==> src/rtl/comm_pkg.sv <==
// Shared constants, opcodes and FSM state type for the console pin-mux command controller.
package comm_pkg;

    localparam logic [2:0] COMM_READ_PIN_MAP      = 3'd0;
    localparam logic [2:0] COMM_WRITE_PIN_MAP     = 3'd1;
    localparam logic [2:0] COMM_READ_ENABLE_MASK  = 3'd2;
    localparam logic [2:0] COMM_WRITE_ENABLE_MASK = 3'd3;

    localparam int unsigned N_OUT     = 16;
    localparam int unsigned N_IN      = 4;
    localparam int unsigned PIN_SEL_W = 2;

    localparam int unsigned PIN_MAP_W       = N_OUT * PIN_SEL_W;
    localparam int unsigned PIN_MAP_LEN     = PIN_MAP_W / 8;
    localparam int unsigned ENABLE_MASK_LEN = N_OUT / 8;

    typedef enum logic [1:0] {
        ST_IDLE,
        ST_RX_PAYLOAD,
        ST_TX_LOAD,
        ST_TX_WAIT
    } comm_state_e;

    // Index of the final byte for the selected register.
    function automatic logic [1:0] last_idx(input logic is_pm);
        return is_pm ? 2'(PIN_MAP_LEN - 1) : 2'(ENABLE_MASK_LEN - 1);
    endfunction

endpackage

==> src/rtl/comm_rx_timeout.sv <==
// Inter-byte idle counter for payload reception; expired_c is high while the limit is reached.
module comm_rx_timeout #(
    parameter int unsigned TIMEOUT_CYCLES = 4096
) (
    input  logic clk,
    input  logic rst_n,
    input  logic run,
    input  logic clear,
    output logic expired_c
);
    localparam int unsigned CNT_W = $clog2(TIMEOUT_CYCLES + 1);

    logic [CNT_W-1:0] count;

    always_ff @(posedge clk or negedge rst_n) begin
        if (!rst_n) begin
            count <= '0;
        end else if (!run || clear) begin
            count <= '0;
        end else if (!expired_c) begin
            count <= count + CNT_W'(1);
        end
    end

    assign expired_c = run && (count == CNT_W'(TIMEOUT_CYCLES));

endmodule

==> src/rtl/comm_ctrl.sv <==
// Command controller: decodes UART opcodes, commits pin_map / enable_mask, streams responses.
// Optional payload timeout enabled by defining COMM_TIMEOUT_EN.
module comm_ctrl
    import comm_pkg::*;
#(
    parameter int unsigned TIMEOUT_CYCLES = 4096
) (
    input  logic        clk,
    input  logic        rst_n,
    input  logic        rx_ready,
    input  logic [7:0]  rx_data,
    output logic [7:0]  tx_data,
    output logic        tx_start,
    input  logic        tx_done,
    output logic [31:0] pin_map,
    output logic [15:0] enable_mask,
    output logic        busy,
    output logic        err
);
    comm_state_e state;
    logic [1:0]  cnt;
    logic        is_pm;
    logic [23:0] shadow;
    logic [31:0] tx_word;
    logic        expired_c;

`ifdef COMM_TIMEOUT_EN
    comm_rx_timeout #(
        .TIMEOUT_CYCLES(TIMEOUT_CYCLES)
    ) u_rx_timeout (
        .clk       (clk),
        .rst_n     (rst_n),
        .run       (state == ST_RX_PAYLOAD),
        .clear     (rx_ready),
        .expired_c (expired_c)
    );
`else
    assign expired_c = 1'b0;
`endif

    assign tx_word = is_pm ? pin_map : {16'h0000, enable_mask};

    always_ff @(posedge clk or negedge rst_n) begin
        if (!rst_n) begin
            state       <= ST_IDLE;
            cnt         <= '0;
            is_pm       <= 1'b0;
            shadow      <= '0;
            pin_map     <= '0;
            enable_mask <= '0;
            tx_data     <= '0;
            tx_start    <= 1'b0;
            busy        <= 1'b0;
            err         <= 1'b0;
        end else begin
            tx_start <= 1'b0;
            err      <= 1'b0;
            case (state)
                ST_IDLE: begin
                    if (rx_ready) begin
                        cnt <= '0;
                        case (rx_data[2:0])
                            COMM_READ_PIN_MAP: begin
                                is_pm <= 1'b1;
                                state <= ST_TX_LOAD;
                                busy  <= 1'b1;
                            end
                            COMM_WRITE_PIN_MAP: begin
                                is_pm <= 1'b1;
                                state <= ST_RX_PAYLOAD;
                                busy  <= 1'b1;
                            end
                            COMM_READ_ENABLE_MASK: begin
                                is_pm <= 1'b0;
                                state <= ST_TX_LOAD;
                                busy  <= 1'b1;
                            end
                            COMM_WRITE_ENABLE_MASK: begin
                                is_pm <= 1'b0;
                                state <= ST_RX_PAYLOAD;
                                busy  <= 1'b1;
                            end
                            default: err <= 1'b1;
                        endcase
                    end
                end
                // Byte acceptance takes priority over a simultaneous expiry.
                ST_RX_PAYLOAD: begin
                    if (rx_ready) begin
                        if (cnt == last_idx(is_pm)) begin
                            if (is_pm) pin_map <= {rx_data, shadow[23:0]};
                            else       enable_mask <= {rx_data, shadow[7:0]};
                            cnt   <= '0;
                            state <= ST_TX_LOAD;
                        end else begin
                            case (cnt)
                                2'd0:    shadow[7:0]   <= rx_data;
                                2'd1:    shadow[15:8]  <= rx_data;
                                default: shadow[23:16] <= rx_data;
                            endcase
                            cnt <= cnt + 2'd1;
                        end
                    end else if (expired_c) begin
                        err   <= 1'b1;
                        state <= ST_IDLE;
                        busy  <= 1'b0;
                    end
                end
                ST_TX_LOAD: begin
                    tx_data  <= tx_word[{cnt, 3'b000} +: 8];
                    tx_start <= 1'b1;
                    state    <= ST_TX_WAIT;
                end
                // A done coincident with our own start pulse belongs to no byte of ours.
                ST_TX_WAIT: begin
                    if (tx_done && !tx_start) begin
                        if (cnt == last_idx(is_pm)) begin
                            state <= ST_IDLE;
                            busy  <= 1'b0;
                        end else begin
                            cnt   <= cnt + 2'd1;
                            state <= ST_TX_LOAD;
                        end
                    end
                end
                default: begin
                    state <= ST_IDLE;
                    busy  <= 1'b0;
                end
            endcase
        end
    end

endmodule

==> config.mk <==
export PLATFORM = asap7
export DESIGN_NAME = comm_ctrl
export DESIGN_NICKNAME = d
export VERILOG_FILES = /design/src/rtl/comm_pkg.sv /design/src/rtl/comm_rx_timeout.sv /design/src/rtl/comm_ctrl.sv
export SDC_FILE = /design/constraint.sdc
export NUM_CORES = 1
export LEC_CHECK = 0
export BUFFER_PORTS_ARGS = -buffer_cell BUFx2_ASAP7_75t_R
export CAP_MARGIN = 30
export CORE_UTILIZATION = 50
export CORNER = BC
export DETAILED_ROUTE_END_ITERATION = 12
export PLACE_DENSITY = 0.73
export RECOVER_POWER = 100
export SYNTH_ARGS = -nofsm -noshare
export SYNTH_HDL_FRONTEND = slang
export SYNTH_HIERARCHICAL = 1
export SYNTH_MINIMUM_KEEP_SIZE = 0
export SYNTH_SLANG_ARGS = --single-unit
==> constraint.sdc <==
# times in ps, capacitances in fF
create_clock -name clk -period 270 [get_ports clk]
set_input_delay 54 -clock clk [delete_from_list [all_inputs] [get_ports clk]]
set_output_delay 54 -clock clk [all_outputs]
set_load 2 [all_outputs]
# == Yosys cells after proc, flatten, opt, wreduce, memory -nomap -nowiden ==
# Index checks and enable logic that the tools add are counted.
# op_classes
n_addsub,1
eq_ne,16
shift,1
n_mux,25
n_bitwise,3
reduce_logical,23
# ops
cell,count
two-way mux 32 bit,1
indexed part select 32 x 6 -> 8 bit,1
two-way mux 2 bit,11
AND reduction 4 bit,5
AND reduction 5 bit,3
"inequality test 2 bit, second input constant",7
OR reduction 2 bit,5
two-way mux 1 bit,8
one-hot mux 2 bit (4 select lines),1
"== test 3 x 2 -> 1 bit, second input constant",2
one-hot mux 2 bit (3 select lines),1
"== test 2 x 1 -> 1 bit, second input constant",2
"== test 2 bit, second input constant",2
logical NOT 2 bit,2
one-hot mux 1 bit (2 select lines),2
one-hot mux 2 bit (2 select lines),1
nonzero test 2 bit,2
OR reduction 4 bit,1
"== test 3 x 1 -> 1 bit, second input constant",1
logical NOT 3 bit,1
"inequality test 3 bit, second input constant",1
NOT 1 bit,3
AND reduction 3 bit,1
nonzero test 3 bit,1
4 further kinds,4
# totals
regBits,88
out_inout_bits,59
word_cells,81

# == Logic depth before layout (Yosys ltp) ==
# Gate-level depths: netlist of the first run.
# depth
depth_word,5
depth_mapped,7

# == Worst setup path before layout of the first run ==
# OpenSTA, ideal clock, no wires.
# synth_timing
kind,flip-flop to flip-flop
startpoint,register state[1]
endpoint,register shadow[13]
setup_time_ps,14.6
arrival_time_ps,163.2
t_required_ps,255.4
path_slack_ps,92.2
stages_incl_launch_ff,7
path_buffers,2
period_less_slack_ps,177.8
cell_sequence,DFFASRHQNx1 > NAND2x1 > OR5x1 > BUFx3 > BUFx6f > NAND2x1 > OA21x2
# synth_via
elab_chain_cells,2
# synth_rtl
item,line_no,rtl
"start, declared",comm_ctrl.sv:20,comm_state_e state;
"start signal, assigned",comm_ctrl.sv:45,state <= ST_IDLE;
"start signal, assigned",comm_ctrl.sv:65,state <= ST_TX_LOAD;
"start signal, assigned",comm_ctrl.sv:70,state <= ST_RX_PAYLOAD;
== test 2 x 1 -> 1 bit,comm_ctrl.sv:58,case (state)
AND reduction 4 bit (no source line),-,
"end signal, assigned",comm_ctrl.sv:98,2'd1: shadow[15:8] <= rx_data;
"end, declared",comm_ctrl.sv:23,logic [23:0] shadow;
# No other way between the ends.
# A chain may end at the register's enable or synchronous reset.

# == Final worst setup path of the first run ==
# layout_timing
startpoint,register is_pm
endpoint,register pin_map[7]
# layout_via
elab_chain_cells,3
# layout_rtl
item,line_no,rtl
"start, declared",comm_ctrl.sv:22,logic is_pm;
"start signal, assigned",comm_ctrl.sv:47,is_pm <= 1'b0;
"start signal, assigned",comm_ctrl.sv:64,is_pm <= 1'b1;
"start signal, assigned",comm_ctrl.sv:69,is_pm <= 1'b1;
two-way mux 2 bit,comm_pkg.sv:26,return is_pm ? 2'(PIN_MAP_LEN - 1) : 2'(ENABLE_MASK_LEN - 1);
== test 2 bit,comm_ctrl.sv:90,if (cnt == last_idx(is_pm)) begin
AND reduction 4 bit (no source line) (*),-,
"end signal, assigned",comm_ctrl.sv:91,"if (is_pm) pin_map <= {rx_data, shadow[23:0]};"
"end, declared",comm_ctrl.sv:15,"output logic [31:0] pin_map,"
# Every way passes the cells marked *; elsewhere a longest branch is shown, timed or not.

==> run metrics, run 1 <==
vias in the first global route=4003; clk_skew=3.531 ps; Hold WC Path Type=primary input to async pin; CP Class=flop to flop; buffer count from post-CTS setup fixing=0; vias after detailed routing=4538; Syn Std Cell Area=65.60 um^2; Fin. Hold Viols=0; Max Freq=4130 MHz; # port buffers=70; average routed wire per standard cell=1.889 um; Final nets=616; flop2flop setup slack=28 ps; CP max stage delay=67 ps; WP data required=305 ps; Die Height=13.45 um; Crit Path Max Fanout=16; Post-route DRC=0; Die Wd=13.45 um; CTS tree=built; Final min period=242.1 ps; die area=181.0 um^2; share of cells above drive strength 1=32.51%; Sink Count=88; Worst-path clk slew=20 ps; sequence of cells on the critical path=NOR2x1 > AND5x1 > BUFx3 > NAND2x1 > OA21x2; PwrDens=35970 nW/um^2; Rel. slew slack=61.53%; HPWL Detailed=961.8 um; core area=129.2 um^2; Static Leak=0.03653 uW; Slew Viols, Final=0; drt pass-1 iters=4; 1st-iter DRT viols=132; crit path DAT=277 ps; Area growth, synth to finish=15.54%; Antenna diodes=0; initial core utilization=50.77%; H-tree depth=3; Avg Synthesized Cell Area=0.1448 um^2; Pwr Total=2726 uW; Critical Path Sink Type=flop; cts bufs inserted=9; Distinct cells, synth=27; drt total wl=1309 um; Hold-fix buffers, CTS=0; Max IR drop VDD=9.206 mV; number of synthesized register bits=88; first-pass GRT wire length=2022 um; final setup violation count=0; sequential cell area fraction in the yosys report=50.86%; gpl congestion=0.5641; Startpoint Class=flop; status=finished, final reports clean; yosys warns=32; Gate Count Post-Synth=453; Crit-path slowest cell=DFFASRHQNx1; row count=42; antenna-violating nets left=0; largest net degree at the start of global routing=35; Vias per Instance=6.548; cts repair resizes=0; Filler cells=725; final setup TNS=0 ps; clk buf depth=2; MaxCap Viol Count=0; Final Util=58.65%; io pins=71; Slew @ Worst Pin=123.1 ps; Final period util=89.67%; Overflow after GRT=0; RSZ-0062 raised after global routing=false; later-pin clock latency in the skew report=48 ps; Root Driver=BUFx4; GRT Util Overall=8.986%
## critical path, delay by kind of cell, from the launching register on
kind	cells	cell delay (ps)
compound gates	1	17
buf+inv	1	33
flops	1	67
simple gates	3	103
## state kept, by name, indices dropped and copies added (netlist names)
signal and count:
state 2, is_pm 1, err 1, tx_data 8, cnt 2, pin_map 32
busy 1, shadow 24, tx_start 1, enable_mask 16
## cell families (layout without fill, tap and decap cells)
| logic type | after synthesis | after routing | share of synthesized area [%] |
|---|---|---|---|
| xor gates and xnor gates | 1 | 1 | 0.2445 |
| buffers and inverters | 103 | 172 | 10.36 |
| and+or+nand+nor | 129 | 129 | 17.89 |
| other | 1 | 88 | 0.06668 |
| DFF | 88 | 88 | 50.86 |
| AOI/OAI and AO/OA | 131 | 131 | 20.58 |
## cells in the final DEF, fill, tap and decap left out, types with 9 or more instances in the layout
cell type and instances:
AO21x1 42, BUFx2 79, BUFx4 9, AND2x2 14
DFFASRHQNx1 88, NAND2x1 69, INVx1 72, NOR2x1 31
OA21x2 75, TIEHIx1 88
## worst paths after layout
kind	cells after the start	start	end
max	5	is_pm	pin_map[7]
min	1	rst_n	pin_map[24]
max reg2reg	5	is_pm	pin_map[7]
min reg2reg	2	shadow[16]	pin_map[16]
max in group asynchronous	2	rst_n	enable_mask[4]
min in group clk	2	rx_ready	err
## synth_stat cells
library cell / count / area [um^2]
AND2x2: 14 / 1.225
AND3x1: 1 / 0.08748
AND4x1: 2 / 0.2041
AND5x2: 1 / 0.2916
AO21x1: 42 / 3.674
AO221x1: 2 / 0.2916
AO222x2: 8 / 1.400
AO22x1: 1 / 0.1312
AO32x1: 1 / 0.1166
AOI21x1: 2 / 0.2333
BUFx12f: 2 / 0.5249
BUFx2: 7 / 0.5103
BUFx3: 6 / 0.5249
BUFx4f: 3 / 0.3499
BUFx6f: 11 / 1.604
DFFASRHQNx1: 88 / 33.36
INVx1: 71 / 3.106
INVx2: 3 / 0.1750
NAND2x1: 69 / 6.036
NOR2x1: 30 / 2.624
NOR2x2: 1 / 0.1458
OA21x2: 75 / 7.655
OR3x1: 4 / 0.3499
OR4x1: 3 / 0.3062
OR5x1: 4 / 0.4666
TIEHIx1: 1 / 0.04374
XOR2x2: 1 / 0.1604
## routing by layer
layer | routed length [um] | global-route usage [%] | vias to the layer above | share of wire (%)
M4 | 135 | 1.953 | 53 | 10
M1 | - | - | 1664 | -
M7 | 0 | 0 | - | 0
M5 | 45 | 3.225 | 0 | 3.4
M6 | 0 | 0 | 0 | 0
M2 | 496 | 21.83 | 2512 | 38
M3 | 632 | 17.30 | 309 | 48
## layout make-up
class / count / area (um^2) / share of cell area [%]
sequential: 88 / 33.36 / 44.02
multi-input combinational: 261 / 25.17 / 33.21
timing repair buffer: 82 / 6.109 / 8.061
tie: 88 / 3.849 / 5.079
inverter: 74 / 3.266 / 4.309
tap: 84 / 2.449 / 3.232
clock buffer: 12 / 1.239 / 1.635
clock inverter: 4 / 0.3499 / 0.4617
## stage by stage
step                      setup WS [ps]  std cells  instance area (um^2)  hold WS [ps]
final                             27.88        693                 75.79         17.45
after detailed placement          54.34        677                 74.72         47.74
after floorplan                   92.15        540                 69.40         37.10
after CTS                         54.05        693                 76.31         20.78
after global routing              23.08        693                 75.79         18.44
after global placement            57.03        677                 74.72         48.04
## power by group
part	internal, uW	switching [uW]
clock	115	171
sequential	868	189
combinational	707	676
total	1690	1040
(Power assumes the default switching activity.)
==> run 2: changes to the inputs <==
PLACE_DENSITY = 0.76   (was 0.73)
clock period = 210 ps   (was 270 ps; I/O delays follow)
==> run 2 against run 1 <==
  * Total power is 30% higher
  * Critical path type unchanged
  * Register-to-register slack worse by 21 ps
  * Via count is 0.90% lower
  * Non-clock buffer count is 6 higher
  * Clock power is 31% higher
  * Sequential share of layout area is 0.42 points lower
  * Clock skew is 0.71 ps lower
  * Highest routed layer unchanged
  * Fmax is 19% higher
==> run metrics, run 2 (same netlist as run 1, synthesis figures left out) <==
status=finished, final reports clean; flop2flop setup slack=7 ps (-21 ps); Final nets=622 (+0.97%); vias in the first global route=4164 (+4.0%); most frequent cells in the layout=DFFASRHQNx1, TIEHIx1, BUFx2; Hold WC Path Type=primary input to async pin; Regs by FF count=pin_map (32), shadow (24), enable_mask (16); Largest register FFs=32 (unchanged); share of cells above drive strength 1=33.28% (+0.77 points); crit path DAT=237 ps (-39 ps); row count=42 (unchanged); final setup violation count=0 (unchanged); Max IR drop VDD=11.80 mV (+28%); Die Wd=13.45 um (unchanged); Overflow after GRT=0 (unchanged); worst-case reg-to-reg path depth=5 (unchanged); MaxCap Viol Count=0 (unchanged); Final min period=203.0 ps (-39.14 ps); Reg with most FFs=pin_map; core area=129.2 um^2 (unchanged); Die Height=13.45 um (unchanged); Max Freq=4927 MHz (+19%); clk_skew=2.822 ps (-0.7096 ps); M4 wire length=148 um (+9.6%); Sink Count=88 (unchanged); WP buf/inv=1 (unchanged); Worst path depth=5 (unchanged); placed inst area=75.42 um^2 (+0.94%); Filler cells=699 (-3.6%); Rel. slew slack=75.71% (+14 points); PwrDens=46330 nW/um^2 (+29%); CTS tree=built; R2R Path Start=cnt[1]; Crit-path slowest cell=DFFASRHQNx1; Area growth, synth to finish=16.65%; FF-to-FF End=pin_map[29]; Pwr Total=3545 uW (+30%); drt total wl=1325 um (+1.2%); Vias per Instance=6.452 (-1.5%); later-pin clock latency in the skew report=48 ps (about the same); RSZ-0062 raised after global routing=false; antenna-violating nets left=0 (unchanged); Startpoint Class=flop; first-pass GRT wire length=2102 um (+4.0%); largest net degree at the start of global routing=38 (+8.6%); initial core utilization=50.77% (unchanged); HPWL Detailed=988.4 um (+2.8%); CP Class=flop to flop; buffer count from post-CTS setup fixing=0 (unchanged); Slew Viols, Final=0 (unchanged); worst setup path startpoint=cnt[1]; wl on M2=487 um (-1.8%); Worst-path clk slew=19 ps (-2 ps); drt pass-1 iters=4 (unchanged); Slew @ Worst Pin=77.73 ps (-45.39 ps); average routed wire per standard cell=1.901 um (+0.64%); gpl congestion=0.5657 (+0.28%); H-tree depth=3 (unchanged); io pins=71 (unchanged); post-route cell area=76.52 um^2 (+0.96%); delay-heaviest family, CP=simple AND/OR/NAND/NOR gates; Fin. Hold Viols=0 (unchanged); GRT Util Overall=9.314% (+0.33 points); Root Driver=BUFx4; Crit Path Max Fanout=37 (+21); cts bufs inserted=9 (unchanged); die area=181.0 um^2 (unchanged); # port buffers=70 (unchanged); Critical Path Sink Type=flop; sequence of cells on the critical path=NOR2x2 > AND5x1 > BUFx6f > AND2x2 > AO21x1; final setup TNS=0 ps (unchanged); vias after detailed routing=4497 (-0.90%); Final period util=96.66% (+7.0 points); Post-route DRC=0 (unchanged); WP data required=244 ps (-60 ps); Seq. cell area=33.36 um^2 (unchanged); Hold-fix buffers, CTS=0 (unchanged); cts repair resizes=0 (unchanged); CP max stage delay=68 ps (about the same); M3 WL=645 um (+2.1%); clk buf depth=2 (unchanged); Antenna diodes=0 (unchanged); multi-input logic area=25.22 um^2 (+0.23%); Static Leak=0.03744 uW (+2.5%); 1st-iter DRT viols=192 (+45%)
==> run 2: where the power goes <==
| group | internal, uW | switching, uW |
|---|---|---|
| combinational | 929 | 877 |
| sequential | 1120 | 246 |
| clock | 178 | 198 |
| total | 2220 | 1320 |
==> run 2: how the worst max path moves through the flow <==
| stage | slack (ps) | to |
|---|---|---|
| 2_1_floorplan | 32 | shadow[13] |
| 3_3_place_gp | 23 | shadow[14] |
| 3_5_place_dp | 22 | shadow[14] |
| 4_1_cts | 18 | shadow[13] |
| 5_1_grt | 6 | shadow[15] |
| 6_report | 7 | pin_map[29] |
==> run 2: stage by stage <==
step / util, % / instances / worst slack, ps / hold slack (ps)
after floorplan: - / 540 / 32.15 / 25.10
after global placement: 58.37 / 683 / 22.91 / 46.98
after detailed placement: 58.37 / 683 / 21.88 / 47.60
after CTS: 59.60 / 697 / 17.77 / 3.992
after global routing: 59.22 / 697 / 6.102 / 1.601
final: 59.22 / 697 / 7.022 / 2.732
==> run 2: worst register-to-register path, stage delays in order (launching register included) <==
cell,delay [ps]
DFFASRHQNx1,68
NOR2x2,13
AND5x1,36
BUFx6f,23
AND2x2,37
AO21x1,12
==> run 2: final cells by class <==
cell class / instances / area share (%)
tie cells: 88 / 5.030
clock buffers: 14 / 2.077
inverters: 74 / 4.287
repair buffers: 88 / 8.841
flip-flops and latches: 88 / 43.60
well taps: 84 / 3.201
multi-input cells: 261 / 32.96
==> run 2: per-layer routing <==
metal | share of wire (%) | track usage [%] | up-vias
M7 | 0 | 0 | -
M6 | 0 | 0 | 0
M4 | 11 | 2.552 | 48
M5 | 3.2 | 3.132 | 0
M1 | - | - | 1674
M2 | 37 | 22.42 | 2488
M3 | 49 | 17.87 | 287
==> run 3: changes to the inputs <==
BUFFER_PORTS_ARGS = -buffer_cell BUFx4_ASAP7_75t_R   (was -buffer_cell BUFx2_ASAP7_75t_R)
SETUP_SLACK_MARGIN = 50.0   (was default)
==> run 3 against run 2 <==
  * Die area did not move
  * Total power rose by 34%
  * Wire length increased by 42%
  * Worst hold slack better by 11 ps
  * Flip-flop and latch count unchanged
  * Global-route usage increased by 2.1 points
  * Sequential power barely moved
  * Critical path type unchanged
  * Fmax increased by 3.1%
  * Non-clock buffer count rose by 134
  * Sequential share of layout area fell by 8.9 points
==> run metrics, run 3 (same netlist as run 1, synthesis figures left out) <==
die area=181.0 um^2 (unchanged); gpl congestion=0.6112 (+8.0%); Hold Crit Endpoint=err; Post-route DRC=0 (unchanged); final setup margin=13.09 ps (+6.065 ps); Final period util=93.77% (-2.9 points); 1st-iter DRT viols=166 (-14%); Area growth, synth to finish=46.59%; later-pin clock latency in the skew report=49 ps (about the same); Max Freq=5078 MHz (+3.1%); Finished Layout Cells=833 (+20%); Die Wd=13.45 um (unchanged); Slew @ Worst Pin=162.1 ps (+84.33 ps); Overflow after GRT=0 (unchanged); row count=42 (unchanged); HPWL Detailed=1015 um (+2.7%); flop2flop setup slack=13 ps (+6 ps); Clk pwr share=8.9% (-1.7 points); worst hold start=rx_ready; # port buffers=70 (unchanged); P_int=3054 uW (+37%); vias after detailed routing=5654 (+26%); Sink Count=88 (unchanged); initial core utilization=50.77% (unchanged); CP Class=flop to flop; WP data required=246 ps (about the same); GRT Util Overall=11.44% (+2.1 points); Sw Share=35.81% (-1.4 points); PwrDens=49480 nW/um^2 (+6.8%); switching power=1704 uW (+29%); Antenna diodes=0 (unchanged); Setup WS pre-CTS=17.14 ps (-4.736 ps); Crit Path Max Fanout=9 (-76%); Slew Viols, Final=0 (unchanged); drt total wl=1888 um (+42%); first-pass GRT wire length=2545 um (+21%); Fin. Hold Viols=0 (unchanged); average routed wire per standard cell=2.267 um (+19%); clk buf depth=2 (unchanged); largest net degree at the start of global routing=41 (+7.9%); crit path DAT=233 ps (-5 ps); worst-case reg-to-reg path depth=5 (unchanged); Max IR drop VDD=15.89 mV (+35%); R2R Path Start=state[0]; sequential power share=28.6% (-9.8 points); Startpoint Class=flop; Die Height=13.45 um (unchanged); most common cell after layout, fill and taps aside=BUFx3; Critical Path Sink Type=flop; CTS tree=built; final setup violation count=0 (unchanged); placed inst area=78.78 um^2 (+4.4%); Final nets=756 (+22%); cts bufs inserted=9 (unchanged); Regs by FF count=pin_map (32), shadow (24), enable_mask (16); clk_skew=3.206 ps (+0.3844 ps); drt pass-1 iters=4 (unchanged); MaxCap Viol Count=0 (unchanged); hold depth=2; share of cells above drive strength 1=51.80% (+19 points); vias in the first global route=4891 (+17%); Hold WC Path Type=primary input to flop; Comb pwr share=62.5% (+12 points); most frequent cells in the layout=BUFx3, DFFASRHQNx1, TIEHIx1; core area=129.2 um^2 (unchanged); H-tree depth=3 (unchanged); Root Driver=BUFx4; Inst Count DP=682 (-0.15%); Static Leak=0.05944 uW (+59%); io pins=71 (unchanged); Reg with most FFs=pin_map; antenna-violating nets left=0 (unchanged); RSZ-0062 raised after global routing=true; final setup TNS=0 ps (unchanged); FF-to-FF End=enable_mask[5]; Filler cells=589 (-16%); Final min period=196.9 ps (-6.065 ps); Largest register FFs=32 (unchanged); Worst-path clk slew=18 ps (about the same); Pwr Total=4758 uW (+34%); status=finished, final reports clean; Vias per Instance=6.788 (+5.2%); Rel. slew slack=49.36% (-26 points); post-route cell area=96.16 um^2 (+26%)
[run 3: repair_timing]
item,4_1_cts,5_1_grt
setup endpoints to repair,142,144
hold endpoints to repair,0,2
cloned,12,3
gates resized for setup,142,62
pin swaps,16,27
hold buffers,0,1
setup buffers,90,29
[run 3: how the worst max path moves through the flow]
stage	depth (start not counted)	slack, ps	from	end
after floorplan	6	33	state[1]	enable_mask[14]
after global placement	6	21	is_pm	enable_mask[4]
after detailed placement	6	17	is_pm	enable_mask[5]
after CTS	6	31	is_pm	enable_mask[1]
after global routing	7	11	state[1]	cnt[1]
final	5	13	state[0]	enable_mask[5]
[run 3: layer usage]
metal	share of wire (%)	GRT usage (%)	up-vias	wire length (um)
M1	-	-	1944	-
M2	30	24.86	3056	561
M3	52	23.78	561	981
M4	14	2.796	93	265
M5	4.2	4.640	0	80
M6	0	0	0	0
M7	0	0	-	0
[run 3: power groups by stage]
stage | registers, uW | clock network (uW) | logic [uW]
5_1_grt | 1370 | 442 | 3050
4_1_cts | 1350 | 419 | 2720
2_1_floorplan | 1370 | 0 | 1510
3_3_place_gp | 1390 | 0 | 1970
6_report | 1360 | 423 | 2980
3_5_place_dp | 1390 | 0 | 1980
[run 3: area by class of cell]
type	count	area, um^2	share of cell area [%]
Sequential cell	88	33.36	34.69
Multi-Input combinational cell	261	28.10	29.22
Timing Repair Buffer	222	23.23	24.15
Tie cell	88	3.849	4.003
Inverter	74	3.310	3.442
Tap cell	84	2.449	2.547
Clock buffer	15	1.779	1.850
Clock inverter	1	0.08748	0.09098
[run 3: metrics by stage]
step | hold WS, ps | utilization [%]
after floorplan | 25.10 | -
after global placement | 48.23 | 60.97
after detailed placement | 48.10 | 60.97
after CTS | 5.531 | 72.53
after global routing | 10.71 | 74.42
final | 13.51 | 74.42
[run 3: critical path: stages, from the launching register on]
cell	delay [ps]
DFFASRHQNx1	51
BUFx2	24
OR5x1	43
BUFx2	31
NAND2x1	14
OA21x2	17
